--- src/rtl/seq_mult_pkg.sv ---
// Shared constants and state encoding for the 8x8 sequential shift-add multiplier.
package seq_mult_pkg;

    // Operand width is tied to the external mod-8 iteration counter.
    localparam int WIDTH = 8;
    localparam int CNT_W = 3;

    // Count value seen at the edge that performs the eighth and final step.
    localparam logic [CNT_W-1:0] LAST_CNT = 3'd7;

    typedef enum logic [1:0] {
        ST_IDLE = 2'b00,
        ST_RUN  = 2'b01,
        ST_DONE = 2'b10
    } state_t;

endpackage

--- src/rtl/seq_mult_datapath.sv ---
// Multiplier datapath: M, A, Q and carry registers, 9-bit adder, right shifter, product register.
// Build switch SEQ_MULT_SIGNED_EN selects two's-complement operation (sign-extended add,
// arithmetic shift, subtract on the final step); undefined gives plain unsigned shift-add.
module seq_mult_datapath
    import seq_mult_pkg::*;
(
    input  logic                   clk,
    input  logic                   rst_n,
    input  logic                   load,
    input  logic                   step,
    input  logic                   last,
    input  logic [WIDTH-1:0]       multiplicand,
    input  logic [WIDTH-1:0]       multiplier,
    output logic [2*WIDTH-1:0]     product
);

    logic [WIDTH-1:0] m_q;
    logic [WIDTH-1:0] a_q;
    logic [WIDTH-1:0] q_q;
    logic             c_q;
    logic [WIDTH:0]   addend;
    logic [WIDTH:0]   sum;
    logic             shift_in;

    // One step's add: {C,A} plus the selected multiple of M, kept at 9 bits so no carry is lost.
    always_comb begin
        addend   = '0;
        sum      = '0;
        shift_in = 1'b0;
`ifdef SEQ_MULT_SIGNED_EN
        if (q_q[0]) begin
            if (last) begin
                addend = {(WIDTH+1){1'b0}} - {m_q[WIDTH-1], m_q};
            end else begin
                addend = {m_q[WIDTH-1], m_q};
            end
        end
        sum      = {c_q, a_q} + addend;
        shift_in = sum[WIDTH];
`else
        if (q_q[0]) begin
            addend = {1'b0, m_q};
        end
        sum      = {c_q, a_q} + addend;
        shift_in = 1'b0;
`endif
    end

    // Operand load on an accepted start, then one add-and-shift per step; the product is captured on the last step.
    always_ff @(posedge clk or negedge rst_n) begin
        if (!rst_n) begin
            m_q     <= '0;
            a_q     <= '0;
            q_q     <= '0;
            c_q     <= 1'b0;
            product <= '0;
        end else if (load) begin
            m_q <= multiplicand;
            q_q <= multiplier;
            a_q <= '0;
            c_q <= 1'b0;
        end else if (step) begin
            a_q <= sum[WIDTH:1];
            q_q <= {sum[0], q_q[WIDTH-1:1]};
            c_q <= shift_in;
            if (last) begin
                product <= {sum, q_q[WIDTH-1:1]};
            end
        end
    end

endmodule

--- src/rtl/seq_mult_ctrl.sv ---
// Sequencer for the shift-add multiplier: IDLE/RUN/DONE FSM driving the external mod-8
// counter and the datapath. Optional build macro: SEQ_MULT_SIGNED_EN (signed operands).
module seq_mult_ctrl
    import seq_mult_pkg::*;
(
    input  logic                   Clk,
    input  logic                   Reset_n,
    input  logic                   Start,
    input  logic [WIDTH-1:0]       Multiplicand,
    input  logic [WIDTH-1:0]       Multiplier,
    input  logic [CNT_W-1:0]       Cnt_Value,
    output logic                   Cnt_En,
    output logic                   Cnt_Clr,
    output logic                   Busy,
    output logic                   Done,
    output logic [2*WIDTH-1:0]     Product
);

    state_t state;
    state_t state_next;
    logic   load;
    logic   step;
    logic   last;

    // State register; reset aborts any operation in flight.
    always_ff @(posedge Clk or negedge Reset_n) begin
        if (!Reset_n) begin
            state <= ST_IDLE;
        end else begin
            state <= state_next;
        end
    end

    // Next-state and handshake outputs; the counter is held clear whenever no step is running.
    always_comb begin
        state_next = state;
        Cnt_En     = 1'b0;
        Cnt_Clr    = 1'b1;
        Busy       = 1'b0;
        Done       = 1'b0;
        load       = 1'b0;
        step       = 1'b0;
        last       = (Cnt_Value == LAST_CNT);
        case (state)
            ST_IDLE: begin
                if (Start) begin
                    load       = 1'b1;
                    state_next = ST_RUN;
                end
            end
            ST_RUN: begin
                Cnt_En  = 1'b1;
                Cnt_Clr = 1'b0;
                Busy    = 1'b1;
                step    = 1'b1;
                if (last) begin
                    state_next = ST_DONE;
                end
            end
            ST_DONE: begin
                Busy       = 1'b1;
                Done       = 1'b1;
                state_next = ST_IDLE;
            end
            default: begin
                state_next = ST_IDLE;
            end
        endcase
    end

    seq_mult_datapath u_datapath (
        .clk          (Clk),
        .rst_n        (Reset_n),
        .load         (load),
        .step         (step),
        .last         (last),
        .multiplicand (Multiplicand),
        .multiplier   (Multiplier),
        .product      (Product)
    );

endmodule

--- config.mk ---
export PLATFORM = asap7
export DESIGN_NAME = seq_mult_ctrl
export DESIGN_NICKNAME = d
export VERILOG_FILES = /design/src/rtl/seq_mult_pkg.sv /design/src/rtl/seq_mult_datapath.sv /design/src/rtl/seq_mult_ctrl.sv
export SDC_FILE = /design/constraint.sdc
export NUM_CORES = 1
export LEC_CHECK = 0
export BUFFER_PORTS_ARGS = -buffer_cell BUFx3_ASAP7_75t_R
export CORE_UTILIZATION = 58
export CORNER = TC
export CTS_CLUSTER_SIZE = 30
export DETAILED_ROUTE_END_ITERATION = 8
export GPL_TIMING_DRIVEN = 1
export PLACE_DENSITY = 0.84
export REMOVE_ABC_BUFFERS = 1
export SLEW_MARGIN = 20
export SYNTH_ARGS = -nofsm -noshare
export SYNTH_HDL_FRONTEND = slang
export SYNTH_SLANG_ARGS = --single-unit
--- constraint.sdc ---
# times in ps, capacitances in fF
create_clock -name Clk -period 470 [get_ports Clk]
set_clock_uncertainty 5 [all_clocks]
set_input_delay 141 -clock Clk [delete_from_list [all_inputs] [get_ports Clk]]
set_output_delay 141 -clock Clk [all_outputs]
set_load 0.5 [all_outputs]
--- asap7_excerpts/config.mk ---
# Some lines of asap7/config.mk
# A value set with ?= is a default, which the design's own settings replace.
export DONT_USE_CELLS          = *x1p*_ASAP7* *xp*_ASAP7*
export DONT_USE_CELLS          += SDF* ICG*
export PLACE_DENSITY ?= 0.60
export MIN_ROUTING_LAYER       ?= M2
export MIN_CLK_ROUTING_LAYER   ?= M4
export MAX_ROUTING_LAYER       ?= M7
--- asap7_excerpts/tech.lef ---
# Some lines of asap7/lef/asap7_tech_1x_201209.lef
LAYER M2
  TYPE ROUTING ;
  DIRECTION HORIZONTAL ;
  WIDTH 0.018 ;
  PITCH 0.045 0.036 ;
END M2
LAYER M3
  TYPE ROUTING ;
  DIRECTION VERTICAL ;
  PITCH 0.036 ;
  WIDTH 0.018 ;
END M3
LAYER M4
  TYPE ROUTING ;
  DIRECTION HORIZONTAL ;
  PITCH 0.048 ;
  WIDTH 0.024 ;
END M4
LAYER M5
  TYPE ROUTING ;
  DIRECTION VERTICAL ;
  PITCH 0.048 ;
  WIDTH 0.024 ;
END M5
LAYER M6
  TYPE ROUTING ;
  DIRECTION HORIZONTAL ;
  PITCH 0.064 ;
  WIDTH 0.032 ;
END M6
LAYER M7
  TYPE ROUTING ;
  DIRECTION VERTICAL ;
  PITCH 0.064 ;
  WIDTH 0.032 ;
  TYPE ROUTING ;
  DIRECTION VERTICAL ;
END M7
# Some lines of asap7/lef/asap7sc7p5t_28_R_1x_220121a.lef
SITE asap7sc7p5t
  CLASS CORE ;
  SIZE 0.054 BY 0.270 ;
END asap7sc7p5t
--- asap7_excerpts/setRC.tcl ---
# Some lines of asap7/setRC.tcl
# kohm/um and fF/um, for estimates until the routed wires are extracted.
set_layer_rc -layer M2 -resistance 4.62311E-02 -capacitance 1.84542E-01
set_layer_rc -layer M3 -resistance 3.63251E-02 -capacitance 1.53955E-01
set_layer_rc -layer M4 -resistance 2.03083E-02 -capacitance 1.89434E-01
set_layer_rc -layer M5 -resistance 1.93005E-02 -capacitance 1.71593E-01
set_layer_rc -layer M6 -resistance 1.18619E-02 -capacitance 1.76146E-01
set_layer_rc -layer M7 -resistance 1.25311E-02 -capacitance 1.47030E-01
set_wire_rc -signal -resistance 3.23151E-02 -capacitance 1.73323E-01
set_wire_rc -clock -resistance 5.13971E-02 -capacitance 1.44549E-01
--- asap7_excerpts/cells.lib ---
/* Parts of the Liberty data used for synthesis and timing (excerpt, values as in the source).
   Cells: for some kinds of gate, the type with the most instances after synthesis (run 1). Some
   cells of the worst setup path after layout (run 1) are included. Delay tables are given for some
   arcs of that path, cut to the rows and columns near its slews and loads. All files have the units
   and conditions of the first. Other cells, attributes and tables are omitted. */
/* asap7/lib/NLDM/asap7sc7p5t_AO_RVT_TT_nldm_211120.lib.gz */
library (asap7sc7p5t_AO_RVT_TT_nldm_211120) {
  delay_model : table_lookup;
  capacitive_load_unit (1,ff);
  leakage_power_unit : "1pW";
  time_unit : "1ps";
  voltage_unit : "1V";
  nom_temperature : 25;
  nom_voltage : 0.7;
  operating_conditions (PVT_0P7V_25C) {
    process : 1;
    temperature : 25;
    voltage : 0.7;
  }
  cell (AO21x1_ASAP7_75t_R) {
    area : 0.08748;
    leakage_power () {
      value : 121.333;
    }
    pin (Y) {
      direction : output;
      function : "(A1 * A2) + (B)";
      max_capacitance : 46.08;
    }
    pin (A1) {
      direction : input;
      capacitance : 0.556025;
    }
    pin (A2) {
      direction : input;
      capacitance : 0.57002;
    }
    pin (B) {
      direction : input;
      capacitance : 0.570737;
    }
  }
}
/* asap7/lib/NLDM/asap7sc7p5t_INVBUF_RVT_TT_nldm_220122.lib.gz */
library (asap7sc7p5t_INVBUF_RVT_TT_nldm_211120) {
  lu_table_template (delay_template_7x7_x1) {
    variable_1 : input_net_transition;
    variable_2 : total_output_net_capacitance;
  }
  cell (BUFx3_ASAP7_75t_R) {
    area : 0.08748;
    pin (Y) {
      direction : output;
      function : "A";
      max_capacitance : 92.16;
      timing () {
        related_pin : "A";
        timing_sense : positive_unate;
        timing_type : combinational;
        cell_fall (delay_template_7x7_x1) {
          index_1 ("5, 10");
          index_2 ("1.44, 2.88, 5.76");
          values ( \
            "16.6395, 18.8667, 22.6254", \
            "18.3329, 20.5664, 24.3236" \
          );
        }
      }
    }
    pin (A) {
      direction : input;
      capacitance : 0.62959;
    }
  }
  cell (INVx1_ASAP7_75t_R) {
    area : 0.04374;
    leakage_power () {
      value : 51.1588;
    }
    pin (Y) {
      direction : output;
      function : "!A";
      max_capacitance : 46.08;
    }
    pin (A) {
      direction : input;
      capacitance : 0.619928;
    }
  }
  cell (INVx3_ASAP7_75t_R) {
    area : 0.0729;
    pin (Y) {
      direction : output;
      function : "!A";
      max_capacitance : 92.16;
      timing () {
        related_pin : "A";
        timing_sense : negative_unate;
        timing_type : combinational;
        cell_fall (delay_template_7x7_x1) {
          index_1 ("40, 80, 160");
          index_2 ("5.76, 11.52");
          values ( \
            "19.9901, 28.1584", \
            "26.7309, 38.0251", \
            "35.4328, 51.2369" \
          );
        }
      }
    }
    pin (A) {
      direction : input;
      capacitance : 1.76686;
    }
  }
}
/* asap7/lib/NLDM/asap7sc7p5t_SEQ_RVT_TT_nldm_220123.lib */
library (asap7sc7p5t_SEQ_RVT_TT_nldm_220123) {
  lu_table_template (delay_template_7x7) {
    variable_1 : input_net_transition;
    variable_2 : total_output_net_capacitance;
  }
  cell (DFFASRHQNx1_ASAP7_75t_R) {
    area : 0.37908;
    leakage_power () {
      value : 288.555;
    }
    pin (QN) {
      direction : output;
      function : "IQN";
      max_capacitance : 46.08;
      timing () {
        related_pin : "CLK";
        timing_sense : non_unate;
        timing_type : rising_edge;
        cell_rise (delay_template_7x7) {
          index_1 ("20, 40");
          index_2 ("2.88, 5.76");
          values ( \
            "70.0939, 84.197", \
            "75.668, 89.7751" \
          );
        }
      }
    }
    pin (CLK) {
      direction : input;
      capacitance : 0.462899;
    }
    pin (D) {
      direction : input;
      capacitance : 0.561679;
    }
    pin (RESETN) {
      direction : input;
      capacitance : 0.73979;
    }
    pin (SETN) {
      direction : input;
      capacitance : 1.07945;
    }
    ff (IQN,IQNN) {
      clear : "!SETN";
      clocked_on : "CLK";
      next_state : "!D";
      preset : "!RESETN";
    }
  }
}
/* asap7/lib/NLDM/asap7sc7p5t_SIMPLE_RVT_TT_nldm_211120.lib.gz */
library (asap7sc7p5t_SIMPLE_RVT_TT_nldm_211120) {
  lu_table_template (delay_template_7x7_x1) {
    variable_1 : input_net_transition;
    variable_2 : total_output_net_capacitance;
  }
  cell (NAND2x1_ASAP7_75t_R) {
    area : 0.08748;
    leakage_power () {
      value : 91.2355;
    }
    pin (Y) {
      direction : output;
      function : "(!A) + (!B)";
      max_capacitance : 46.08;
    }
    pin (A) {
      direction : input;
      capacitance : 0.990183;
    }
    pin (B) {
      direction : input;
      capacitance : 0.990331;
    }
  }
  cell (NAND2x2_ASAP7_75t_R) {
    area : 0.1458;
    pin (Y) {
      direction : output;
      function : "(!A) + (!B)";
      max_capacitance : 92.16;
      timing () {
        related_pin : "B";
        timing_sense : negative_unate;
        timing_type : combinational;
        cell_rise (delay_template_7x7_x1) {
          index_1 ("20, 40, 80");
          index_2 ("2.88, 5.76, 11.52, 23.04");
          values ( \
            "16.9193, 22.8014, 34.3481, 57.3793", \
            "22.6464, 30.0821, 42.0118, 64.8345", \
            "30.8978, 40.9095, 56.0028, 79.8764" \
          );
        }
      }
    }
    pin (A) {
      direction : input;
      capacitance : 1.92205;
    }
    pin (B) {
      direction : input;
      capacitance : 2.03952;
    }
  }
  cell (NOR2x1_ASAP7_75t_R) {
    area : 0.08748;
    leakage_power () {
      value : 82.0628;
    }
    pin (Y) {
      direction : output;
      function : "(!A * !B)";
      max_capacitance : 46.08;
    }
    pin (A) {
      direction : input;
      capacitance : 1.00136;
    }
    pin (B) {
      direction : input;
      capacitance : 1.01718;
    }
  }
}
After elaboration in Yosys (flattened, before gate mapping). Index checks and enable logic that the tools add are counted.

Flip-flop bits (word level): 43. Bits of input ports: 22. Output and inout port bits: 20. Word-level logic and storage cells: 34.

Add/sub/neg operators: 1. Equality and inequality tests: 5. Multiplexer cells: 16. Bitwise logic cells: 1. Reductions and logical operators: 5.

Operator list (number): 8-bit two-way mux (5); 9-bit by 8-bit adder with 9-bit output (1); 1-bit two-way mux (8); 2-bit two-way mux (2); 2-bit != test, second input constant (2); 2-bit case mux with 2 select lines (1); 3-bit == test, second input constant (1); 3-bit AND reduction (1); 2-bit by 1-bit == test with 1-bit output, second input constant (1); 2-bit == test, second input constant (1); 2-bit logical NOT (1); 2-bit AND reduction (1); 2-bit nonzero test (1); 2-bit OR reduction (1); 1-bit inverter (1).

Depth between registers and ports, before layout. Gate-level depths: netlist (run 1).

Depth after elaboration: 4. Mapped depth: 10. Gate-level depth less buffers: 8.

Cells and area by module. A second synthesis (run 1) with hierarchy kept.

Cells, all modules: 269. Area, all modules: 37.937 µm².

By module, submodules not included: seq_mult_datapath (times used 1, cells each 255, area each 36.158 µm², sequential area each 15.163 µm²); seq_mult_ctrl (times used 1, cells each 14, area each 1.779 µm², sequential area each 0.758 µm²).

Worst setup path before layout (run 1). Ideal clock, no wire load.

Kind: flip-flop to flip-flop. Start point: register u_datapath.q_q[0]. End point: register u_datapath.product[15]. Arrival time: 326.1 ps. Data required time: 445.9 ps. Path slack: 119.8 ps. Cell stages (with the launch flop): 11. Cells stage by stage: DFFASRHQNx1 -> BUFx6f -> BUFx6f -> OR2x2 -> FAx1 -> INVx1 -> OR4x1 -> AND4x2 -> AOI21x1 -> OA21x2 -> OA31x2.

Cells in the longest elaborated chain, start to end: 2.

RTL lines: from (decl) (line seq_mult_datapath.sv:19) `logic [WIDTH-1:0] q_q;`; from (signal assigned) (line seq_mult_datapath.sv:59) `q_q <= multiplier;`; from (signal assigned) (line seq_mult_datapath.sv:64) `q_q <= {sum[0], q_q[WIDTH-1:1]};`; 8-bit two-way mux (line seq_mult_datapath.sv:41) `if (q_q[0]) begin`; 9-bit by 8-bit adder with 9-bit output (line seq_mult_datapath.sv:44) `sum = {c_q, a_q} + addend;`; to (signal assigned) (line seq_mult_datapath.sv:67) `product <= {sum, q_q[WIDTH-1:1]};`; to (decl) (line seq_mult_datapath.sv:14) `output logic [2*WIDTH-1:0] product`.

No other way between the ends. A chain may end at the register's enable or synchronous reset.

Worst setup path in the final report (run 1).
Start point: register state[0]. End point: output Busy.

Cells in the longest elaborated chain, start to end: 3. Elaborated cells between the ends (all ways): 4. Classes of those cells: 2 x eq/ne; 1 x mux; 1 x reduce/logical.

RTL lines: from (decl) (line seq_mult_ctrl.sv:19) `state_t state;`; from (signal assigned) (line seq_mult_ctrl.sv:30) `state <= state_next;`; 2-bit by 1-bit == test with 1-bit output or 2-bit == test (tied branches) (line seq_mult_ctrl.sv:44) `case (state)`; 2-bit OR reduction (no source line) *; 1-bit two-way mux * (line seq_mult_ctrl.sv:44); to (decl) (line seq_mult_ctrl.sv:14) `output logic Busy,`.

Every way passes the cells marked *; elsewhere a longest branch is shown, timed or not.

Cells and area after synthesis (run 1), for the excerpt's cell types.
Cells by type: DFFASRHQNx1 (number 42, area of all instances 15.921 µm²); INVx1 (number 28, area of all instances 1.225 µm²); AO21x1 (number 25, area of all instances 2.187 µm²); NOR2x1 (number 21, area of all instances 1.837 µm²); NAND2x1 (number 18, area of all instances 1.575 µm²); BUFx3 (number 5, area of all instances 0.437 µm²); NAND2x2 (number 2, area of all instances 0.292 µm²); INVx3 (number 2, area of all instances 0.146 µm²); types not in the excerpt (32) (number 117, area of all instances 14.493 µm²); all cells (number 260, area of all instances 38.112 µm²).

Cell delays on the worst setup path of the routed design (run 1). Extracted parasitics: loads include the wires, and delays are computed at the effective capacitance, not at the whole load.

Kind: flip-flop to output port. Launch clock arrival: 54.9 ps.

Arcs: DFFASRHQNx1 (arc CLK to QN, transitions rise to rise, input wire delay 0.0 ps, input transition 39.5 ps, fanout 3, load capacitance 3.47 fF, arc delay 78.3 ps); INVx3 (arc A to Y, transitions rise to fall, input wire delay 0.2 ps, input transition 45.1 ps, fanout 13, load capacitance 11.18 fF, arc delay 27.6 ps); NAND2x2 (arc B to Y, transitions fall to rise, input wire delay 2.6 ps, input transition 37.9 ps, fanout 5, load capacitance 8.10 fF, arc delay 33.8 ps); INVx6 (arc A to Y, transitions rise to fall, input wire delay 0.6 ps, input transition 46.9 ps, fanout 8, load capacitance 7.44 fF, arc delay 16.5 ps); OR2x2 (arc A to Y, transitions fall to fall, input wire delay 0.3 ps, input transition 20.5 ps, fanout 1, load capacitance 0.72 fF, arc delay 25.7 ps); BUFx3 (arc A to Y, transitions fall to fall, input wire delay 0.1 ps, input transition 8.7 ps, fanout 1, load capacitance 0.69 fF, arc delay 16.7 ps).

Arrival time: 257.3 ps. Data required time: 324.0 ps. Path slack: 66.7 ps.

==> flow_summary.ini, run 1 <==
[synth]
synth.avg_cell_area_sq_um = 0.1466
synth_most_common_cell = DFFASRHQNx1
netlist_area_sq_um = 38.11
ys_seq_area_frac = 0.4178
synthSimpleGateAreaFrac = 0.1718
synth_comb_area_leader = compound AO/OA/AOI/OAI gates
yosys_warnings = 1
synth_cell_types = 40
synth-compound-area-share = 0.2517
synth_common_cells = 42 x DFFASRHQNx1, 28 x INVx1, 25 x AO21x1
synth-adder-area-share = 0.01224
synth.area.top_cells = DFFASRHQNx1 42%, AO21x1 5.7%, NOR2x1 4.8%
synth_top_area_frac = 0.4178
ys.flop_type = DFFASRHQNx1
ys_ff_latch = 42
synth_xor_xnor_area_share = 0.05968
synthCells = 260
yosys.area.top_type = DFFASRHQNx1
async_flop_share = 1.000

[floorplanning]
ios = 42
die_w_um = 10.11
start_util = 0.6050
rows = 29
dieHeight_um = 10.11
design.core.area_sq_um = 63.00
dieArea_sq_um = 102.1

[timing]
tns_ps = 0
setup_violations = 0
finalCritPeriodShare = 0.8580
worst_pin_slew_ps = 155.6
rsz0062_at_grt = false
fmax_mhz = 2480
setup_ws_ps = 66.73
slew_viol_final = 0
period_minus_slack_ps = 403.3
relSlewSlack = 0.5137
finalHoldViolCount = 0

[drt]
vias = 2518
vias_per_cell = 6.407
drc_errors = 0
initialDrtViolationCount = 110
ant_nets = 0
avgRoutedWirePerCell_um = 1.601
drt_first_pass_iters = 4
wirelength_um = 629

[worst_setup_path]
crit_type = flop to output pin
r2r-start = u_datapath.q_q[0]
cp.required_ps = 324
path_depth = 5
crit_chain = INVx3 > NAND2x2 > INVx6 > OR2x2 > BUFx3
cp-end-kind = output pin
start_kind = flop
worst_path_largest_cell_delay_ps = 78
endpoint = Busy
critical_path.max_fanout = 13
r2r-end = u_datapath.product[15]
reg2regPathDepth = 8
path_buf_inv = 3
startpoint = state[0]
rrSetupSlack_ps = 121
cp_top_family = flip-flops
worst_ep_arrival_time_ps = 257
slowest_stage = DFFASRHQNx1

[min_path]
hold_class = flop to flop
hp-start = u_datapath.q_q[6]

[placement]
gp_congestion = 0.5123
io_buffers = 41
hpwl_um = 485.4
dp_slack_ps = 120.6

[clock_network]
cts_made_buffers = 5
cts_buffer_depth = 2
cts_tree = built
htree_levels = 2
cts.clk_slew.worst_paths_ps = 39
clock_sink_count = 42
hold_buffers = 0
cts_resized = 0
root_buffer = BUFx2
insertion_delay_ps = 55
post-cts-setup-buffers = 0

[global_route]
grt_max_degree = 43
grtUsageTotal = 0.08035
grt_pass1_wl_mm = 1.036
grt_pass1_vias = 2269
grt-ovfl-total = 0

[power]
powerDensity_nw_per_um2 = 12310
max-vdd-ir-drop_mv = 3.403
p_leak_nw = 29.64

[cells_and_area]
areaGrowthSynthToFinish_pct = 16.30
finalNetCount = 357
layout-drive-gt1-share = 0.3403
n_antenna_cell = 0

[job]
drv_cap = 0

[status]
status = completed
## worst reg2reg max path, delay by kind of cell (launching register included)
family                     cells  stage delay, ps
buffers and inverters          1              24
and+or+nand+nor                3             109
DFF                            1              84
AOI/OAI and AO/OA              3              77
adders and majority gates      1              33
## state kept, by name, summed over array words and instances, names as in the netlist
name                cells
u_datapath.product     16
u_datapath.a_q          8
u_datapath.m_q          8
u_datapath.q_q          8
state                   2
## layout make-up
class                   instances  area (sq um)
repair buffers                 43         3.762
tie cells                      42         1.837
multi-input cells             169         18.88
clock inverters                 1        0.1021
fillers                       318         18.68
flip-flops and latches         42         15.92
inverters                      31         1.487
well taps                      58         1.691
clock buffers                   7        0.6415
## power breakdown
part | internal [W] | leakage [nW] | switching (W) | total, W
clock | 0.0000232 | 0.844 | 0.0000350 | 0.0000582
combinational | 0.000154 | 21.3 | 0.000125 | 0.000279
sequential | 0.000161 | 7.46 | 0.0000477 | 0.000208
## per-stage QoR
step | hold WS (ps) | cell area [sq um] | instances | utilization | power [W]
after floorplan | 55.40 | 38.13 | 284 | - | 0.0004296
after global placement | 57.14 | 43.58 | 385 | 0.6917 | 0.0004870
after detailed placement | 57.44 | 43.58 | 385 | 0.6917 | 0.0004916
after CTS | 55.27 | 44.32 | 393 | 0.7035 | 0.0005467
after global routing | 58.35 | 44.32 | 393 | 0.7035 | 0.0005657
final | 55.70 | 44.32 | 393 | 0.7035 | 0.0005458
## how the worst min path moves through the flow
stage / slack, ps / to / cells past startpoint
floorplan: 55 / u_datapath.q_q[1] / 1
global placement: 57 / u_datapath.q_q[6] / 1
detailed placement: 57 / u_datapath.q_q[4] / 1
CTS: 55 / u_datapath.q_q[4] / 1
global route: 58 / u_datapath.q_q[6] / 1
finish: 56 / u_datapath.q_q[6] / 1
## layout by cell type (no fill, tap or decap), types with 5 or more instances in the layout
master       instances
OA21x2              16
AO32x1               5
NOR2x1              21
AOI22x1              8
TIEHIx1             42
AND2x2               8
NAND2x1             18
XNOR2x2              9
OR2x2                9
INVx1               28
DFFASRHQNx1         42
BUFx3               43
OR3x1                7
BUFx2                6
AO21x1              25
## cells by family after synthesis
family	after synthesis
AND/OR/NAND/NOR	72
adder cells (fa/ha/maj)	3
flip-flops	42
AO/OA/AOI/OAI	80
other	1
XOR/XNOR	14
buffers and inverters	48
## layer usage
| metal | track usage | vias up | wire, um |
|---|---|---|---|
| M6 | 0 | 0 | 0 |
| M7 | 0 | - | 0 |
| M2 | 0.1985 | 1376 | 249 |
| M1 | - | 969 | - |
| M3 | 0.1441 | 146 | 289 |
| M4 | 0.02393 | 27 | 65 |
| M5 | 0.03085 | 0 | 25 |
Note: power is estimated with default switching activity, not from simulation.
==> inputs of run 2 (changes only) <==
Settings changed: MAX_ROUTING_LAYER from default to M5.
==> run 2 against run 1 <==
  * Die area is the same
  * Largest power group unchanged
  * Routed wire length is 0.16% lower
  * Total power fell by 0.17%
  * Global-route usage grew 2.5 points
  * Final cell count is the same
  * Worst hold slack about the same
  * Via count is 0.91% lower
  * Critical endpoint unchanged
  * Clock-buffer cell count is the same
  * Flip-flop and latch count stayed put
  * Clock power is 0.7% lower
  * Final area did not move
==> flow_summary.ini, run 2 (same netlist as run 1, synthesis figures left out) <==
[clock_network]
cts_made_buffers = 5
cts_buffer_depth = 2
hold_buffers = 0
clock_sink_count = 42
cts.clk_slew.worst_paths_ps = 39
htree_levels = 2
insertion_delay_ps = 55
cts_resized = 0
cts_tree = built
post-cts-setup-buffers = 0
root_buffer = BUFx2

[cells_and_area]
largest_register_ffs = 16
post-route-util = 0.7035
mostFrequentLayoutCells = 43 x BUFx3, 42 x DFFASRHQNx1, 42 x TIEHIx1, 28 x INVx1, 25 x AO21x1
areaGrowthSynthToFinish_pct = 16.30
n_antenna_cell = 0
largest-register = u_datapath.product
layout-drive-gt1-share = 0.3403
finalNetCount = 357
final_common_cell = BUFx3
design_area_sq_um = 44.32
final_cells = 393

[worst_setup_path]
r2r-start = u_datapath.q_q[0]
endpoint = Busy
rrSetupSlack_ps = 123
startpoint = state[0]
worst_ep_arrival_time_ps = 258
start_kind = flop
reg2regPathDepth = 8
crit_type = flop to output pin
cp.required_ps = 324
r2r-end = u_datapath.a_q[7]
cp-end-kind = output pin
critical_path.max_fanout = 13

[global_route]
grt-ovfl-total = 0
grt_pass1_wl_mm = 1.047
grt_max_degree = 43
grt_pass1_vias = 2285
grtUsageTotal = 0.1055

[timing]
worst_pin_slew_ps = 154.4
tns_ps = 0
relSlewSlack = 0.5174
rsz0062_at_grt = false
setup_violations = 0
finalCritPeriodShare = 0.8598
period_minus_slack_ps = 404.1
finalHoldViolCount = 0
fmax_mhz = 2475
setup_ws_ps = 65.88
slew_viol_final = 0

[drt]
drt_first_pass_iters = 4
ant_nets = 0
m4WireLength_um = 65
vias_per_cell = 6.349
drt-m2-wl_um = 248
drc_errors = 0
avgRoutedWirePerCell_um = 1.598
wirelength_um = 628
vias = 2495
wl_m3_um = 287
initialDrtViolationCount = 51

[power]
powerDensity_nw_per_um2 = 12290
p_leak_nw = 29.64
max-vdd-ir-drop_mv = 2.807

[floorplanning]
design.core.area_sq_um = 63.00
rows = 29
start_util = 0.6050
ios = 42
dieHeight_um = 10.11
dieArea_sq_um = 102.1
die_w_um = 10.11

[placement]
dp_slack_ps = 120.9
placed_area_sq_um = 43.58
io_buffers = 41
dp_cells = 385
gp_congestion = 0.5476
hpwl_um = 492.5

[job]
drv_cap = 0

[min_path]
hold_class = flop to flop

[status]
status = completed
## run 2: cell counts in the layout (fill, tap and decap cells not counted)
Identical to the previous run, type by type.
## run 2: layout make-up
type | count | area (sq um)
repair buffers | 43 | 3.762
tie cells | 42 | 1.837
inverters | 31 | 1.487
clock buffers | 7 | 0.6415
well taps | 58 | 1.691
multi-input cells | 169 | 18.88
fillers | 330 | 18.68
flip-flops and latches | 42 | 15.92
clock inverters | 1 | 0.1021
## run 2: worst min-delay path by stage
stage / from / end / slack [ps] / depth (start not counted)
6_report: u_datapath.q_q[5] / u_datapath.q_q[5] / 56 / 1
5_1_grt: u_datapath.q_q[6] / u_datapath.q_q[6] / 59 / 1
4_1_cts: u_datapath.q_q[4] / u_datapath.q_q[4] / 56 / 1
3_5_place_dp: u_datapath.q_q[4] / u_datapath.q_q[4] / 58 / 1
3_3_place_gp: u_datapath.q_q[6] / u_datapath.q_q[6] / 57 / 1
2_1_floorplan: u_datapath.q_q[1] / u_datapath.q_q[1] / 55 / 1
## run 2: stage by stage
step                       power, W  hold WS (ps)
after global routing      0.0005658         58.78
after detailed placement  0.0004918         57.79
after CTS                 0.0005470         55.62
after global placement    0.0004870         57.15
final                     0.0005448         55.65
after floorplan           0.0004296         55.40
## run 2: power by group
group	switching [W]	leakage (nW)	internal (W)
clock	0.0000346	0.844	0.0000232
combinational	0.000125	21.3	0.000154
sequential	0.0000472	7.46	0.000161
total	0.000207	29.6	0.000338
## run 2: critical path, stage by stage (launching register included)
cell	delay (ps)
DFFASRHQNx1	78
INVx3	29
NAND2x2	34
INVx6	17
OR2x2	26
BUFx3	17
## run 2: layer usage
| layer | part of all wire | vias up | global-route usage |
|---|---|---|---|
| M7 | 0 | - | - |
| M6 | 0 | 0 | - |
| M5 | 0.041 | 0 | 0.03297 |
| M4 | 0.10 | 28 | 0.01987 |
| M3 | 0.46 | 152 | 0.1497 |
| M2 | 0.39 | 1346 | 0.1965 |
| M1 | - | 969 | - |
==> inputs of run 3 (changes only) <==
Settings changed: PLACE_DENSITY 0.84 to 0.93.
==> run 3 against run 2 <==
  * Non-clock buffer count is the same
  * Sequential share of layout area decreased by 0.071 points
  * Clock-buffer cell count did not move
  * Flip-flop and latch count stayed put
  * Die area is the same
  * First-iteration DRC count is 65% higher
  * Largest cell class unchanged
  * Highest routed layer unchanged
==> flow_summary.ini, run 3 (same netlist as run 1, synthesis figures left out) <==
[timing]
setup_violations = 0
hold-worst-slack_ps = 56.56
fmax_mhz = 2471
period_minus_slack_ps = 404.7
finalHoldViolCount = 0
finalCritPeriodShare = 0.8610
relSlewSlack = 0.5095
rsz0062_at_grt = false
worst_pin_slew_ps = 157.0
tns_ps = 0
slew_viol_final = 0

[cells_and_area]
n_antenna_cell = 0
largest-register = u_datapath.product
largest_register_ffs = 16
mostFrequentLayoutCells = 43 x BUFx3, 42 x DFFASRHQNx1, 42 x TIEHIx1, 28 x INVx1, 25 x AO21x1
regArea_sq_um = 15.92
multi_input_area_sq_um = 18.88
design_area_sq_um = 44.41
final_common_cell = BUFx3
areaGrowthSynthToFinish_pct = 16.53
layout-drive-gt1-share = 0.3403
final_cells = 393
fillers = 314
finalNetCount = 357

[clock_network]
htree_levels = 2
cts.clk_slew.worst_paths_ps = 38
cts_buffer_depth = 2
cts_made_buffers = 5
clock_sink_count = 42
hold_buffers = 0
insertion_delay_ps = 57
cts_tree = built
cts_resized = 0
post-cts-setup-buffers = 0
root_buffer = BUFx2

[global_route]
grt-ovfl-total = 0
grt_max_degree = 43
grtUsageTotal = 0.1117
grt_pass1_wl_mm = 1.114
grt_pass1_vias = 2357

[placement]
placed_area_sq_um = 43.58
io_buffers = 41
hpwl_um = 505
gp_congestion = 0.5557
dp_cells = 385

[power]
max-vdd-ir-drop_mv = 3.080
powerDensity_nw_per_um2 = 12440
p_leak_nw = 29.79

[floorplanning]
die_w_um = 10.11
rows = 29
dieHeight_um = 10.11
dieArea_sq_um = 102.1
ios = 42
start_util = 0.6050
design.core.area_sq_um = 63.00

[drt]
wirelength_um = 652
avgRoutedWirePerCell_um = 1.659
initialDrtViolationCount = 84
ant_nets = 0
drc_errors = 0
vias_per_cell = 6.331
drt_first_pass_iters = 4
vias = 2488

[worst_setup_path]
critical_path.max_fanout = 13
start_kind = flop
cp-end-kind = output pin
worst_ep_arrival_time_ps = 259
cp.required_ps = 324
crit_type = flop to output pin

[job]
drv_cap = 0

[status]
status = completed

[min_path]
hold_class = flop to flop
## run 3: worst paths after layout
kind                                   start                      to  slack [ps]  cells after the start
max                                 state[0]                    Busy          65                      5
min                        u_datapath.q_q[6]       u_datapath.q_q[6]          57                      1
max reg2reg                u_datapath.q_q[0]  u_datapath.product[15]         114                      8
min reg2reg                u_datapath.q_q[6]       u_datapath.q_q[6]          57                      1
max in group asynchronous            Reset_n  u_datapath.product[13]         335                      1
min in group asynchronous            Reset_n       u_datapath.q_q[5]          91                      1
## run 3: critical path: stages (launching register included)
cell	delay [ps]
DFFASRHQNx1	78
INVx3	28
NAND2x2	34
INVx6	17
OR2x2	26
BUFx3	17
## run 3: cell type report
type / instances / area share
Sequential cell: 42 / 0.3585
Inverter: 31 / 0.03349
Tie cell: 42 / 0.04137
Multi-Input combinational cell: 169 / 0.4251
Timing Repair Buffer: 43 / 0.08470
Clock buffer: 7 / 0.01674
Clock inverter: 1 / 0.001970
Tap cell: 58 / 0.03808
## run 3: per-layer routing
metal	vias up	wire (um)	GRT usage
M1	970	-	-
M2	1322	237	0.2060
M3	170	321	0.1630
M5	0	22	0.02790
M7	-	0	-
M4	26	70	0.02433
M6	0	0	-
## run 3: where the power goes
group	internal, W	switching, W	total [W]
clock	0.0000278	0.0000354	0.0000633
sequential	0.000161	0.0000482	0.000209
combinational	0.000154	0.000126	0.000281
## run 3: per-stage QoR
step,total power [W],util,setup slack (ps)
4_1_cts,0.0005532,0.7049,67.28
6_report,0.0005526,0.7049,65.34
3_5_place_dp,0.0004925,0.6917,120.9
5_1_grt,0.0005745,0.7049,55.97
3_3_place_gp,0.0004864,0.6917,122.6
2_1_floorplan,0.0004296,-,89.06
